## src/rtl/sap_ctrl_seq_if.sv

```systemverilog
// Control interface between the SAP sequencer and the datapath it steers.
// master = sequencer side (drives strobes), slave = datapath side (drives IR opcode and ZF).
interface sap_ctrl_seq_if #(
   parameter int OPC_W = 3
);
   logic [OPC_W-1:0] OPCODE;
   logic             ZF;
   logic             CP;
   logic             EP;
   logic             LM;
   logic             CE;
   logic             LI;
   logic             EI;
   logic             LA;
   logic             EA;
   logic             LB;
   logic             SU;
   logic             EU;
   logic             LO;
   logic             LP;
   logic             HALT;
   logic [5:0]       T_STATE;

   modport master (
      input  OPCODE, ZF,
      output CP, EP, LM, CE, LI, EI, LA, EA, LB, SU, EU, LO, LP, HALT, T_STATE
   );

   modport slave (
      output OPCODE, ZF,
      input  CP, EP, LM, CE, LI, EI, LA, EA, LB, SU, EU, LO, LP, HALT, T_STATE
   );
endinterface

```

## src/rtl/sap_ctrl_seq.sv

```systemverilog
// SAP controller/sequencer: one-hot T1..T6 ring plus sticky halt, with
// opcode-qualified Moore decode of all datapath strobes.
module sap_ctrl_seq #(
   parameter int OPC_W    = 3,
   parameter bit FAST_END = 1'b0
) (
   input  logic          clk,
   input  logic          rst,
   sap_ctrl_seq_if.master bus
);

   typedef struct packed {
      logic cp;
      logic ep;
      logic lm;   // active-low MAR load
      logic ce;
      logic li;
      logic ei;
      logic la;
      logic ea;
      logic lb;
      logic su;
      logic eu;
      logic lo;
      logic lp;
   } ctrl_t;

   localparam logic [5:0] T1 = 6'b000001;
   localparam logic [5:0] T4 = 6'b001000;

   localparam logic [OPC_W-1:0] OP_LDA = OPC_W'(0);
   localparam logic [OPC_W-1:0] OP_ADD = OPC_W'(1);
   localparam logic [OPC_W-1:0] OP_SUB = OPC_W'(2);
   localparam logic [OPC_W-1:0] OP_OUT = OPC_W'(3);
   localparam logic [OPC_W-1:0] OP_JMP = OPC_W'(4);
   localparam logic [OPC_W-1:0] OP_JZ  = OPC_W'(5);
   localparam logic [OPC_W-1:0] OP_NOP = OPC_W'(6);
   localparam logic [OPC_W-1:0] OP_HLT = OPC_W'(7);

   // idle value of the control word: everything off, LM high
   localparam ctrl_t CTRL_IDLE = '{lm: 1'b1, default: 1'b0};

   logic [5:0] ring_q, ring_d;
   logic       halt_q, halt_d;
   logic       short_op;
   logic       ring_ok;
   ctrl_t      ctrl;

   // instructions with nothing to do after T4 (eligible for early wrap)
   assign short_op = (bus.OPCODE == OP_OUT) || (bus.OPCODE == OP_JMP) ||
                     (bus.OPCODE == OP_JZ)  || (bus.OPCODE == OP_NOP);
   assign ring_ok  = $onehot(ring_q);

   // state register: ring and halt flag, async clear to T1 / running
   always_ff @(posedge clk or posedge rst) begin
      if (rst) begin
         ring_q <= T1;
         halt_q <= 1'b0;
      end else begin
         ring_q <= ring_d;
         halt_q <= halt_d;
      end
   end

   // next-state: rotate ring, early wrap, halt capture, illegal-pattern recovery
   always_comb begin
      ring_d = ring_q;
      halt_d = halt_q;
      if (halt_q) begin
         // frozen at T4 until reset; also repairs a corrupted ring while halted
         ring_d = T4;
      end else if (!ring_ok) begin
         ring_d = T1;
      end else if (ring_q[3] && (bus.OPCODE == OP_HLT)) begin
         halt_d = 1'b1;
         ring_d = T4;
      end else if (ring_q[3] && FAST_END && short_op) begin
         ring_d = T1;
      end else begin
         ring_d = {ring_q[4:0], ring_q[5]};
      end
   end

   // output decode: fetch T1-T3, opcode-qualified execute T4-T6; idle in reset/halt
   always_comb begin
      ctrl = CTRL_IDLE;
      // rst gates the outputs directly so nothing leaks while the ring is forced to T1
      if (!rst && !halt_q && ring_ok) begin
         if (ring_q[0]) begin
            ctrl.ep = 1'b1;
            ctrl.lm = 1'b0;
         end else if (ring_q[1]) begin
            ctrl.cp = 1'b1;
         end else if (ring_q[2]) begin
            ctrl.ce = 1'b1;
            ctrl.li = 1'b1;
         end else if (ring_q[3]) begin
            case (bus.OPCODE)
               OP_LDA, OP_ADD, OP_SUB: begin
                  ctrl.ei = 1'b1;
                  ctrl.lm = 1'b0;
               end
               OP_OUT: begin
                  ctrl.ea = 1'b1;
                  ctrl.lo = 1'b1;
               end
               OP_JMP: begin
                  ctrl.ei = 1'b1;
                  ctrl.lp = 1'b1;
               end
               OP_JZ: begin
                  ctrl.ei = 1'b1;
                  ctrl.lp = bus.ZF;
               end
               default: ;
            endcase
         end else if (ring_q[4]) begin
            case (bus.OPCODE)
               OP_LDA: begin
                  ctrl.ce = 1'b1;
                  ctrl.la = 1'b1;
               end
               OP_ADD, OP_SUB: begin
                  ctrl.ce = 1'b1;
                  ctrl.lb = 1'b1;
               end
               default: ;
            endcase
         end else begin
            if ((bus.OPCODE == OP_ADD) || (bus.OPCODE == OP_SUB)) begin
               ctrl.eu = 1'b1;
               ctrl.la = 1'b1;
               ctrl.su = (bus.OPCODE == OP_SUB);
            end
         end
      end
   end

   assign bus.CP      = ctrl.cp;
   assign bus.EP      = ctrl.ep;
   assign bus.LM      = ctrl.lm;
   assign bus.CE      = ctrl.ce;
   assign bus.LI      = ctrl.li;
   assign bus.EI      = ctrl.ei;
   assign bus.LA      = ctrl.la;
   assign bus.EA      = ctrl.ea;
   assign bus.LB      = ctrl.lb;
   assign bus.SU      = ctrl.su;
   assign bus.EU      = ctrl.eu;
   assign bus.LO      = ctrl.lo;
   assign bus.LP      = ctrl.lp;
   assign bus.HALT    = halt_q;
   assign bus.T_STATE = ring_q;

endmodule

```

## src/flat_wrapper.sv

```systemverilog
// flat-port wrapper written by rule: the top's interface ports become plain ports
module sap_ctrl_seq_flat 
#(
   parameter int OPC_W    = 3,
   parameter bit FAST_END = 1'b0
)
  (clk, rst, bus_OPCODE, bus_ZF, bus_CP, bus_EP, bus_LM, bus_CE, bus_LI, bus_EI, bus_LA, bus_EA, bus_LB, bus_SU, bus_EU, bus_LO, bus_LP, bus_HALT, bus_T_STATE);
  sap_ctrl_seq_if #(.OPC_W(OPC_W)) bus_i ();
  input  logic clk;
  input  logic rst;
  input wire logic [$bits(bus_i.OPCODE)-1:0] bus_OPCODE;
  input wire logic [$bits(bus_i.ZF)-1:0] bus_ZF;
  output wire logic [$bits(bus_i.CP)-1:0] bus_CP;
  output wire logic [$bits(bus_i.EP)-1:0] bus_EP;
  output wire logic [$bits(bus_i.LM)-1:0] bus_LM;
  output wire logic [$bits(bus_i.CE)-1:0] bus_CE;
  output wire logic [$bits(bus_i.LI)-1:0] bus_LI;
  output wire logic [$bits(bus_i.EI)-1:0] bus_EI;
  output wire logic [$bits(bus_i.LA)-1:0] bus_LA;
  output wire logic [$bits(bus_i.EA)-1:0] bus_EA;
  output wire logic [$bits(bus_i.LB)-1:0] bus_LB;
  output wire logic [$bits(bus_i.SU)-1:0] bus_SU;
  output wire logic [$bits(bus_i.EU)-1:0] bus_EU;
  output wire logic [$bits(bus_i.LO)-1:0] bus_LO;
  output wire logic [$bits(bus_i.LP)-1:0] bus_LP;
  output wire logic [$bits(bus_i.HALT)-1:0] bus_HALT;
  output wire logic [$bits(bus_i.T_STATE)-1:0] bus_T_STATE;
  assign bus_i.OPCODE = bus_OPCODE;
  assign bus_i.ZF = bus_ZF;
  assign bus_CP = bus_i.CP;
  assign bus_EP = bus_i.EP;
  assign bus_LM = bus_i.LM;
  assign bus_CE = bus_i.CE;
  assign bus_LI = bus_i.LI;
  assign bus_EI = bus_i.EI;
  assign bus_LA = bus_i.LA;
  assign bus_EA = bus_i.EA;
  assign bus_LB = bus_i.LB;
  assign bus_SU = bus_i.SU;
  assign bus_EU = bus_i.EU;
  assign bus_LO = bus_i.LO;
  assign bus_LP = bus_i.LP;
  assign bus_HALT = bus_i.HALT;
  assign bus_T_STATE = bus_i.T_STATE;
  sap_ctrl_seq #(.OPC_W(OPC_W), .FAST_END(FAST_END)) u_core (.clk(clk), .rst(rst), .bus(bus_i));
endmodule
```

## config.mk

```make
export PLATFORM = asap7
export DESIGN_NAME = sap_ctrl_seq_flat
export DESIGN_NICKNAME = d
export VERILOG_FILES = /design/src/rtl/sap_ctrl_seq_if.sv /design/src/rtl/sap_ctrl_seq.sv /design/src/flat_wrapper.sv
export SDC_FILE = /design/constraint.sdc
export NUM_CORES = 1
export LEC_CHECK = 0
export BUFFER_PORTS_ARGS = -buffer_cell BUFx2_ASAP7_75t_R
export CELL_PAD_IN_SITES_DETAIL_PLACEMENT = 1
export CELL_PAD_IN_SITES_GLOBAL_PLACEMENT = 1
export CORE_MARGIN = 1
export CORE_UTILIZATION = 41
export CORNER = TC
export DETAILED_ROUTE_END_ITERATION = 6
export GPL_ROUTABILITY_DRIVEN = 0
export PLACE_DENSITY = 0.9
export SLEW_MARGIN = 0
export SYNTH_ARGS = -nofsm -noshare
export SYNTH_HDL_FRONTEND = slang
export SYNTH_SLANG_ARGS = --single-unit
export TNS_END_PERCENT = 20
```

## constraint.sdc

```tcl
# times in ps, capacitances in fF
create_clock -name clk -period 750 [get_ports clk]
set_clock_uncertainty 20 [all_clocks]
set_input_delay 112.5 -clock clk [delete_from_list [all_inputs] [get_ports clk]]
set_output_delay 112.5 -clock clk [all_outputs]
set_load 1 [all_outputs]
```

======== Yosys cells after proc, flatten, opt, wreduce, memory -nomap -nowiden ========
Cells that the tools add are included.
cells by class
  $add $sub $neg .......................... 5
  eq/ne operators ......................... 7
  muxes and demuxes ....................... 37
  reduce and logical (&&, ||, !) cells .... 10
operator list
  kind                                                                   number
  1-bit two-way mux                                                      25
  6-bit two-way mux                                                      3
  13-bit two-way mux                                                     1
  11-bit two-way mux                                                     1
  10-bit two-way mux                                                     1
  3-bit equality test, second input constant                             3
  8-bit two-way mux                                                      1
  1-bit by 1-bit adder with 2-bit output                                 3
  3-bit adder                                                            2
  3-bit by 1-bit equality test with 1-bit output, second input constant  2
  3-bit by 2-bit equality test with 1-bit output, second input constant  2
  2-bit two-way mux                                                      3
  5-bit OR reduction                                                     1
  1-bit logical AND                                                      3
  3-bit logical NOT                                                      1
  3-bit two-way mux                                                      1
  3-bit OR reduction                                                     1
  1-bit logical NOT                                                      2
  1-bit one-hot mux with 2 select lines                                  1
  2-bit OR reduction                                                     1
  1-bit logical OR                                                       1
word-level totals
  register bits ........................... 7
  input port bits ......................... 6
  output and inout port bits .............. 20

======== Longest topological paths before layout ========
Gate-level depths: netlist of run 1.
  word-level depth ........................ 9
  mapped depth ............................ 6
  gate-level depth less buffers ........... 4

======== Worst setup path before layout of run 1 ========
No wires, ideal clock.
  path type ............................... input to output
  from .................................... in rst
  to ...................................... out bus_LO
  data arrival time ....................... 252.3 ps
  required time ........................... 617.5 ps
  slack ................................... 365.2 ps
  stages .................................. 5
  buffers on the path ..................... 1
  path through ............................ INVx1 > AND4x1 > AND4x1 > OA21x2 > BUFx2
between the ends
  word-level cells in the longest chain between the ends .. 4
ends and longest elaborated chain
  element                          line                source
  start: declaration               flat_wrapper.sv:10  input logic rst;
  1-bit logical NOT (no line)      -
  1-bit logical AND (2 in series)  sap_ctrl_seq.sv:88  if (!rst && !halt_q && ring_ok) begin
  13-bit two-way mux               sap_ctrl_seq.sv:88
  end: declaration                 flat_wrapper.sv:24  output wire logic [$bits(bus_i.LO)-1:0] bus_LO;
Every way passes these cells.

======== Worst setup path after layout of run 1 ========
  from .................................... reg u_core.ring_q[2], in the netlist u_core.bus.T_STATE[2]
  to ...................................... out bus_CE
between the ends
  word-level cells in the longest chain between the ends .. 6
  elaborated cells on any way between the ends .. 9
ends and longest elaborated chain
  element                                                       line                source
  start: declaration                                            sap_ctrl_seq.sv:43  logic [5:0] ring_q, ring_d;
  start signal: assignment                                      sap_ctrl_seq.sv:60  ring_q <= ring_d;
  1-bit by 1-bit adder with 2-bit output (not written as such)  sap_ctrl_seq.sv:52  assign ring_ok = $onehot(ring_q);
  3-bit adder (not written as such) (2 in series)               sap_ctrl_seq.sv:52
  3-bit by 1-bit equality test with 1-bit output                sap_ctrl_seq.sv:52
  1-bit logical AND                                             sap_ctrl_seq.sv:88
  13-bit two-way mux (*)                                        sap_ctrl_seq.sv:88
  end: declaration                                              flat_wrapper.sv:16  output wire logic [$bits(bus_i.CE)-1:0] bus_CE;
Mark *: on every way between the ends. The rest lies on a longest branch, timed or not.

==> run metrics, run 1 <==
warning count from the yosys run 1; max-slew violation count 0; clock buffers created by TritonCTS 3; TritonCTS clock tree done; residual antenna-violating net count after detailed routing 0; number of buffers inserted by hold repair at cts 0; share of the clock period used by the worst path after layout 59.4%; dominant synthesized flop cell DFFASRHQNx1_ASAP7_75t_R; sw frac 46.2%; Pint around 0.037 mW; Clk pin slew, worst setup/hold paths about 14 ps; chain of cells forming the critical path XOR2x1 > AND3x1 > OA31x2 > OA211x2 > BUFx2; worst-margin pin slew approximately 100 ps; combined buffer and inverter count along the critical path 1; number of global-route vias before repair slightly below 900; portion of total power attributed to the clock network between 10% and 20%; time the final worst path needs with I/O delays and setup approximately 450 ps; cell chosen for the clock root BUFx2_ASAP7_75t_R; async set or reset register ratio after synthesis 100%; total inserted antenna cells 0; Rows 18; Die X ~7.1 µm; final routed wirelength across all metal layers about 250 µm; flops & latches, synth 7; Post-CTS Setup Repair Bufs 0; CTS sink count 7; fin nets around 130; worst setup timing slack at the placement stage roughly 320 ps; part of the total power dissipated in sequential elements roughly 29%; final setup violation count 0; number of inserted filler cells in the final layout about 200; power per cell area 5180 mW/mm²; crit path DAT ~310 ps; post-synthesis instance total 90; critical path class flop to output port; worst supply voltage drop on vdd around 2.1 mV; relative contribution of combinational cells to total power 57.6%; Post-Place Cells 150; clock latency at the later pin of the worst-skew pair 37 ps; maximum buffer depth of the clock tree 2; number of maximum-capacitance violations 0; startpoint kind of the worst setup timing path flop; synth-to-layout area growth 25.7%; sequential cell area ~2.7 µm²; leftover overflow at the end of global routing 0; Via Count around 950; largest net degree at the start of global routing 15; number of DRC violations after detailed-routing iteration 0 40; RSZ-0062 raised after global routing no; buffers added on ports 25; library cell with the largest summed area after synthesis DFFASRHQNx1_ASAP7_75t_R; deepest level of the CTS H-tree 1; worst-case setup margin in the final layout around 300 ps; initial core utilization around 43%; routed via count divided by cell count 6.19; Finished Core Util approximately 54%; DP Wirelength around 200 µm; timing-limited maximum frequency between 2000 and 2500 MHz; biggest fanout along the worst timing path 14; class of the tightest hold or removal check flop to flop; vertical die dimension between 7 and 8 µm; summed negative setup slack over all endpoints 0 ps; Final Hold Vio Count 0; Post-Syn Area per Cell between 0.1 and 0.15 µm²; top cell family by delay on the critical path flip-flops; largest stage delay on the critical path 100 ps; worst slew margin relative to its limit around two thirds; most common cell in the synthesized netlist AND3x1_ASAP7_75t_R; worst path required time slightly above 600 ps; average routed wire per standard cell around 1.6 µm; cell area after synthesis 10.5 µm²; full die area between 40 and 50 µm²; Final Non-Filler Cells ~150; global routing usage summed across all routing layers ~6%; multi-input logic area 6.56 µm²; number of instances resized during post-cts repair 0; Synth top area share about a quarter; first-pass detailed-route iteration total 2; I/O pins 26; Switch Pwr 0.0317 mW; fraction of layout cells with a size suffix above 1 44.9%; status complete, no violations; CP max stage cell DFFASRHQNx1_ASAP7_75t_R; count of different cell masters after synthesis 26; Core Footprint ~24 µm²; CP endpoint kind output port; global-route wire length before repair a little under 400 µm; synth top area cells DFFASRHQNx1_ASAP7_75t_R (25%), AND3x1_ASAP7_75t_R (12%), AND4x1_ASAP7_75t_R (12%); leakage power figure 10.9 nW; DRC violation count after routing 0; sequential fraction of the synthesis area 25.2%; top cells by count, synth AND3x1_ASAP7_75t_R (15), AND4x1_ASAP7_75t_R (12), OA21x2_ASAP7_75t_R (10), INVx1_ASAP7_75t_R (9), DFFASRHQNx1_ASAP7_75t_R (7)
## area by class of cell
type,count,share of cell area [%]
Clock buffer,4,2.20
Inverter,12,4.29
Multi-Input combinational cell,63,49.5
Sequential cell,7,20.0
Tap cell,36,7.92
Tie cell,7,2.31
Timing Repair Buffer,25,13.8
## flip-flops by register name, summed over array words and instances, names as in the netlist
signal and count:
u_core.bus.HALT 1, u_core.bus.T_STATE 6
## logic make-up after synthesis
| family | share of synthesized area (%) |
|---|---|
| buf+inv | 12.2 |
| simple gates | 37.3 |
| compound gates | 20.2 |
| xor+xnor | 4.70 |
| flops | 25.2 |
| other cells | 0.415 |
## final timing paths
check	startpoint	end	slack, ps	cells after the start
setup / recovery	u_core.bus.T_STATE[2]	bus_CE	305	5
hold / removal	u_core.bus.HALT	u_core.bus.T_STATE[1]	62	1
setup reg to reg	u_core.bus.T_STATE[2]	u_core.bus.T_STATE[5]	459	4
hold reg to reg	u_core.bus.HALT	u_core.bus.T_STATE[1]	62	1
max in group asynchronous	rst	u_core.bus.T_STATE[0]	601	2
min in group asynchronous	rst	u_core.bus.T_STATE[2]	67	2
## layout by cell type (no fill, tap or decap), types with 2 or more instances in the layout
cell / Yosys / layout
AND2x2_ASAP7_75t_R: 4 / 4
AND3x1_ASAP7_75t_R: 15 / 15
AND4x1_ASAP7_75t_R: 12 / 12
AND5x1_ASAP7_75t_R: 4 / 4
AO21x1_ASAP7_75t_R: 2 / 2
BUFx2_ASAP7_75t_R: 1 / 29
DFFASRHQNx1_ASAP7_75t_R: 7 / 7
INVx1_ASAP7_75t_R: 9 / 9
INVx2_ASAP7_75t_R: 3 / 3
OA211x2_ASAP7_75t_R: 3 / 3
OA21x2_ASAP7_75t_R: 10 / 10
OR4x1_ASAP7_75t_R: 2 / 2
TIEHIx1_ASAP7_75t_R: 1 / 7
XOR2x2_ASAP7_75t_R: 2 / 2
## per-layer routing
layer / track usage, % / vias up / routed length (µm)
M6: 0 / 0 / 0
M5: 3.24 / 0 / 12
M2: 12.5 / 490 / 89
M7: 0 / - / 0
M1: - / 379 / -
M4: 1.67 / 18 / 26
M3: 12.2 / 67 / 121
## stage by stage
| step | cell area [µm²] | hold WS [ps] | power (mW) |
|---|---|---|---|
| floorplan | 10.8 | 54.9 | 0.0555 |
| global placement | 13.0 | 62.3 | 0.0587 |
| detailed placement | 13.0 | 62.7 | 0.0596 |
| CTS | 13.3 | 61.5 | 0.0688 |
| global route | 13.3 | 64.6 | 0.0716 |
| finish | 13.3 | 61.9 | 0.0686 |
## power by group through the flow
stage	clock network (mW)	logic, mW	registers, mW
after global routing	0.00992	0.0414	0.0203
after global placement	0	0.0389	0.0197
after floorplan	0	0.0414	0.0141
after detailed placement	0	0.0396	0.0199
after CTS	0.00929	0.0398	0.0197
final	0.00921	0.0395	0.0199
Note: power is estimated with default switching activity, not from simulation.
==> run 2: changes to the inputs <==
- CORE_UTILIZATION: 41 -> 34
- PLACE_DENSITY: 0.9 -> 0.8
- clock period: 750 -> 365 ps (I/O delays scaled with it)
==> run metrics, run 2 (synthesis gave the netlist of run 1 again) <==
cell area after placement ~14 µm²; residual antenna-violating net count after detailed routing 0; global routing usage summed across all routing layers between 5 and 6%; largest net degree at the start of global routing 15; average routed wire per standard cell roughly 1.6 µm; final routed wirelength across all metal layers roughly 270 µm; number of global-route vias before repair approximately 940; crit path DAT between 200 and 300 ps; Die X approximately 7.6 µm; synth-to-layout area growth 34.9%; clock latency at the later pin of the worst-skew pair between 30 and 40 ps; CP endpoint kind output port; number of maximum-capacitance violations 0; initial core utilization a little over a third; leftover overflow at the end of global routing 0; worst supply voltage drop on vdd 5.00 mV; full die area roughly 57 µm²; max-slew violation count 0; CTS sink count 7; status complete, no violations; buffers added on ports 25; first-pass detailed-route iteration total 2; Via Count slightly below 1000; worst path required time between 200 and 300 ps; deepest level of the CTS H-tree 1; routed via count divided by cell count 5.94; Final Hold Vio Count 0; maximum buffer depth of the clock tree 2; share of the clock period used by the worst path after layout a little over nine tenths; TritonCTS clock tree done; vertical die dimension ~7.6 µm; cell area after layout 14.2 µm²; I/O pins 26; max FFs per register 6; fin nets about 130; leakage power figure roughly 13 nW; worst setup timing slack at the placement stage 45.7 ps; highest-count cells in the layout ignoring fill and taps BUFx2_ASAP7_75t_R (29), AND3x1_ASAP7_75t_R (15), AND4x1_ASAP7_75t_R (12); DP Wirelength 220 µm; number of buffers inserted by hold repair at cts 0; Rows 20; global-route wire length before repair about 430 µm; Post-CTS Setup Repair Bufs 0; startpoint kind of the worst setup timing path flop; critical path class flop to output port; DRC violation count after routing 0; timing-limited maximum frequency roughly 2800 MHz; total inserted antenna cells 0; overall power ~0.15 mW; clock buffers created by TritonCTS 3; number of instances resized during post-cts repair 0; number of DRC violations after detailed-routing iteration 0 15; leading cell type in the layout, fill and taps excluded BUFx2_ASAP7_75t_R; time the final worst path needs with I/O delays and setup 356 ps; Clk pin slew, worst setup/hold paths between 10 and 15 ps; worst slew margin relative to its limit about four fifths; worst-case setup margin in the final layout between 8 and 9 ps; fraction of layout cells with a size suffix above 1 just under 50%; power per cell area around 11000 mW/mm²; worst-margin pin slew approximately 59 ps; final setup violation count 0; class of the tightest hold or removal check primary input to asynchronous set/reset pin; cell chosen for the clock root BUFx2_ASAP7_75t_R; Core Footprint 29.7 µm²; biggest fanout along the worst timing path 14
-- run 2: path summary, 6_finish.rpt --
kind | startpoint | slack [ps] | depth (start not counted) | endpoint
setup / recovery | u_core.bus.T_STATE[4] | 9 | 5 | bus_CE
hold reg to reg | u_core.bus.T_STATE[1] | 56 | 2 | u_core.bus.T_STATE[2]
max in group asynchronous | rst | 277 | 3 | u_core.bus.T_STATE[0]
min in group clk | u_core.bus.T_STATE[1] | 56 | 2 | u_core.bus.T_STATE[2]
setup reg to reg | u_core.bus.T_STATE[2] | 78 | 6 | u_core.bus.HALT
hold / removal | rst | 18 | 3 | u_core.bus.T_STATE[2]
-- run 2: area by class of cell --
type | instances | area [µm²]
Clock buffer | 4 | 0.292
Fill cell | 238 | 15.5
Inverter | 12 | 0.569
Timing Repair Buffer | 34 | 2.67
Multi-Input combinational cell | 63 | 6.56
Sequential cell | 7 | 2.65
Tie cell | 7 | 0.306
Tap cell | 40 | 1.17
-- run 2: per-stage QoR --
step | hold WS, ps | cells | TNS [ps] | utilization [%]
3_3_place_gp | 57.7 | 160 | 0 | 45.7
5_1_grt | 18.6 | 167 | -0.405 | 47.8
4_1_cts | 17.4 | 164 | 0 | 46.7
3_5_place_dp | 58.0 | 160 | 0 | 45.7
2_1_floorplan | 31.2 | 96 | 0 | -
6_report | 17.7 | 167 | 0 | 47.8
-- run 2: routing by layer --
layer  vias to the layer above  global-route usage, %  wire length (µm)
M6                           0                      0                 0
M3                          54                   11.2               134
M7                           -                      0                 0
M2                         527                   12.5                99
M5                           0                   2.69                11
M4                          14                   1.50                21
M1                         397                      -                 -
-- run 2: where the power goes --
part | internal, mW | total [mW] | switching, mW | leakage [nW]
Clock | 0.0110 | 0.0189 | 0.00793 | 0.273
Combinational | 0.0488 | 0.103 | 0.0543 | 11.3
Sequential | 0.0241 | 0.0300 | 0.00592 | 1.06
Total | 0.0839 | 0.152 | 0.0681 | 12.6
-- run 2: worst max-delay path, stage by stage, from the launching register on --
cell and delay (ps):
DFFASRHQNx1_ASAP7_75t_R 74, BUFx3_ASAP7_75t_R 32, AND4x1_ASAP7_75t_R 34, OA31x2_ASAP7_75t_R 48, OA211x2_ASAP7_75t_R 36, BUFx2_ASAP7_75t_R 19
==> run 3: changes to the inputs <==
- PLACE_DENSITY: 0.8 -> not set
- PLACE_DENSITY_LB_ADDON: not set -> 0.1
==> run metrics, run 3 (synthesis gave the netlist of run 1 again) <==
worst-case setup margin in the final layout between 7 and 8 ps; CTS sink count 7; cell area after layout between 10 and 15 µm²; global-route wire length before repair between 400 and 500 µm; max FFs per register 6; sum of M4 wire segment lengths after detailed routing around 26 µm; TritonCTS clock tree done; DR top layer M5; final-layout worst hold slack 20.0 ps; power per cell area around 11000 mW/mm²; M3 WL around 130 µm; Final Non-Filler Cells around 160; number of maximum-capacitance violations 0; biggest fanout along the worst timing path 14; time the final worst path needs with I/O delays and setup 358 ps; global routing usage summed across all routing layers 5.62%; crit path DAT 283 ps; max-slew violation count 0; Post-CTS Setup Repair Bufs 0; initial core utilization about 35%; leftover overflow at the end of global routing 0; worst slew margin relative to its limit a little over 70%; worst-margin pin slew ~90 ps; Final Hold Vio Count 0; startpoint kind of the worst setup timing path flop; final setup violation count 0; fin nets 131; DRC violation count after routing 0; worst supply voltage drop on vdd between 5 and 6 mV; Finished Core Util ~47%; share of the clock period used by the worst path after layout between 90% and 100%; Post-Place Cells ~160; number of global-route vias before repair 921; Rows 20; CP endpoint kind output port; buffers added on ports 25; fraction of layout cells with a size suffix above 1 roughly 48%; routed via count divided by cell count 6.02; first-pass detailed-route iteration total 2; final routed wirelength across all metal layers 273 µm; total inserted antenna cells 0; number of buffers inserted by hold repair at cts 0; number of inserted filler cells in the final layout 230; vertical die dimension ~7.6 µm; deepest level of the CTS H-tree 1; maximum buffer depth of the clock tree 2; Core Footprint 29.7 µm²; overall power about 0.15 mW; number of instances resized during post-cts repair 0; leading cell type in the layout, fill and taps excluded BUFx2_ASAP7_75t_R; M2 Wirelength between 100 and 150 µm; synth-to-layout area growth 31.8%; worst path required time about 290 ps; I/O pins 26; status complete, no violations; timing-limited maximum frequency approximately 2800 MHz; full die area 57.3 µm²; clock buffers created by TritonCTS 3; RSZ-0062 raised after global routing no; worst setup timing slack at the placement stage ~46 ps; clock latency at the later pin of the worst-skew pair about 37 ps; Clk pin slew, worst setup/hold paths 14 ps; cell area after placement about 14 µm²; highest-count cells in the layout ignoring fill and taps BUFx2_ASAP7_75t_R (29), AND3x1_ASAP7_75t_R (15), AND4x1_ASAP7_75t_R (12); Via Count 988; residual antenna-violating net count after detailed routing 0; cell chosen for the clock root BUFx2_ASAP7_75t_R; DP Wirelength 221 µm; number of DRC violations after detailed-routing iteration 0 21; class of the tightest hold or removal check primary input to asynchronous set/reset pin; Die X 7.57 µm; average routed wire per standard cell between 1.5 and 2 µm; largest net degree at the start of global routing 15; leakage power figure 12.0 nW; critical path class flop to output port; summed negative setup slack over all endpoints 0 ps
run 3: changes by cell type in the layout (fill, tap and decap cells not counted):
cell / before / now
BUFx3_ASAP7_75t_R: 8 / 6
BUFx6f_ASAP7_75t_R: 1 / 0
run 3: worst paths after layout:
check | startpoint | end | slack [ps] | cells past startpoint
worst max-delay path | u_core.bus.T_STATE[3] | bus_CE | 7 | 5
worst min-delay path | rst | u_core.bus.HALT | 20 | 3
worst max register to register | u_core.bus.T_STATE[3] | u_core.bus.HALT | 97 | 5
worst min register to register | u_core.bus.T_STATE[1] | u_core.bus.T_STATE[2] | 58 | 2
max in group asynchronous | rst | u_core.bus.T_STATE[0] | 276 | 3
min in group clk | u_core.bus.T_STATE[1] | u_core.bus.T_STATE[2] | 58 | 2
run 3: layout make-up:
| class | instances | area (µm²) | share of cell area (%) |
|---|---|---|---|
| timing repair buffer | 31 | 2.35 | 16.9 |
| inverter | 12 | 0.569 | 4.09 |
| tap | 40 | 1.17 | 8.39 |
| sequential | 7 | 2.65 | 19.1 |
| clock buffer | 4 | 0.292 | 2.10 |
| multi-input combinational | 63 | 6.56 | 47.2 |
| tie | 7 | 0.306 | 2.20 |
run 3: power breakdown:
part	leakage [nW]	total [mW]	switching (mW)	internal, mW
logic	10.6	0.0947	0.0498	0.0449
clock network	0.273	0.0191	0.00806	0.0110
registers	1.06	0.0328	0.00879	0.0241
run 3: per-layer routing:
metal  track usage, %  vias to the layer above
M4               2.28                       14
M3               11.1                       63
M2               12.7                      520
M1                  -                      391
M5               1.31                        0
M7                  0                        -
M6                  0                        0
run 3: critical path: stages, from the launching register on:
cell and delay [ps]:
DFFASRHQNx1_ASAP7_75t_R 71, BUFx3_ASAP7_75t_R 34, AND4x1_ASAP7_75t_R 34, OA31x2_ASAP7_75t_R 49, OA211x2_ASAP7_75t_R 37, BUFx2_ASAP7_75t_R 19
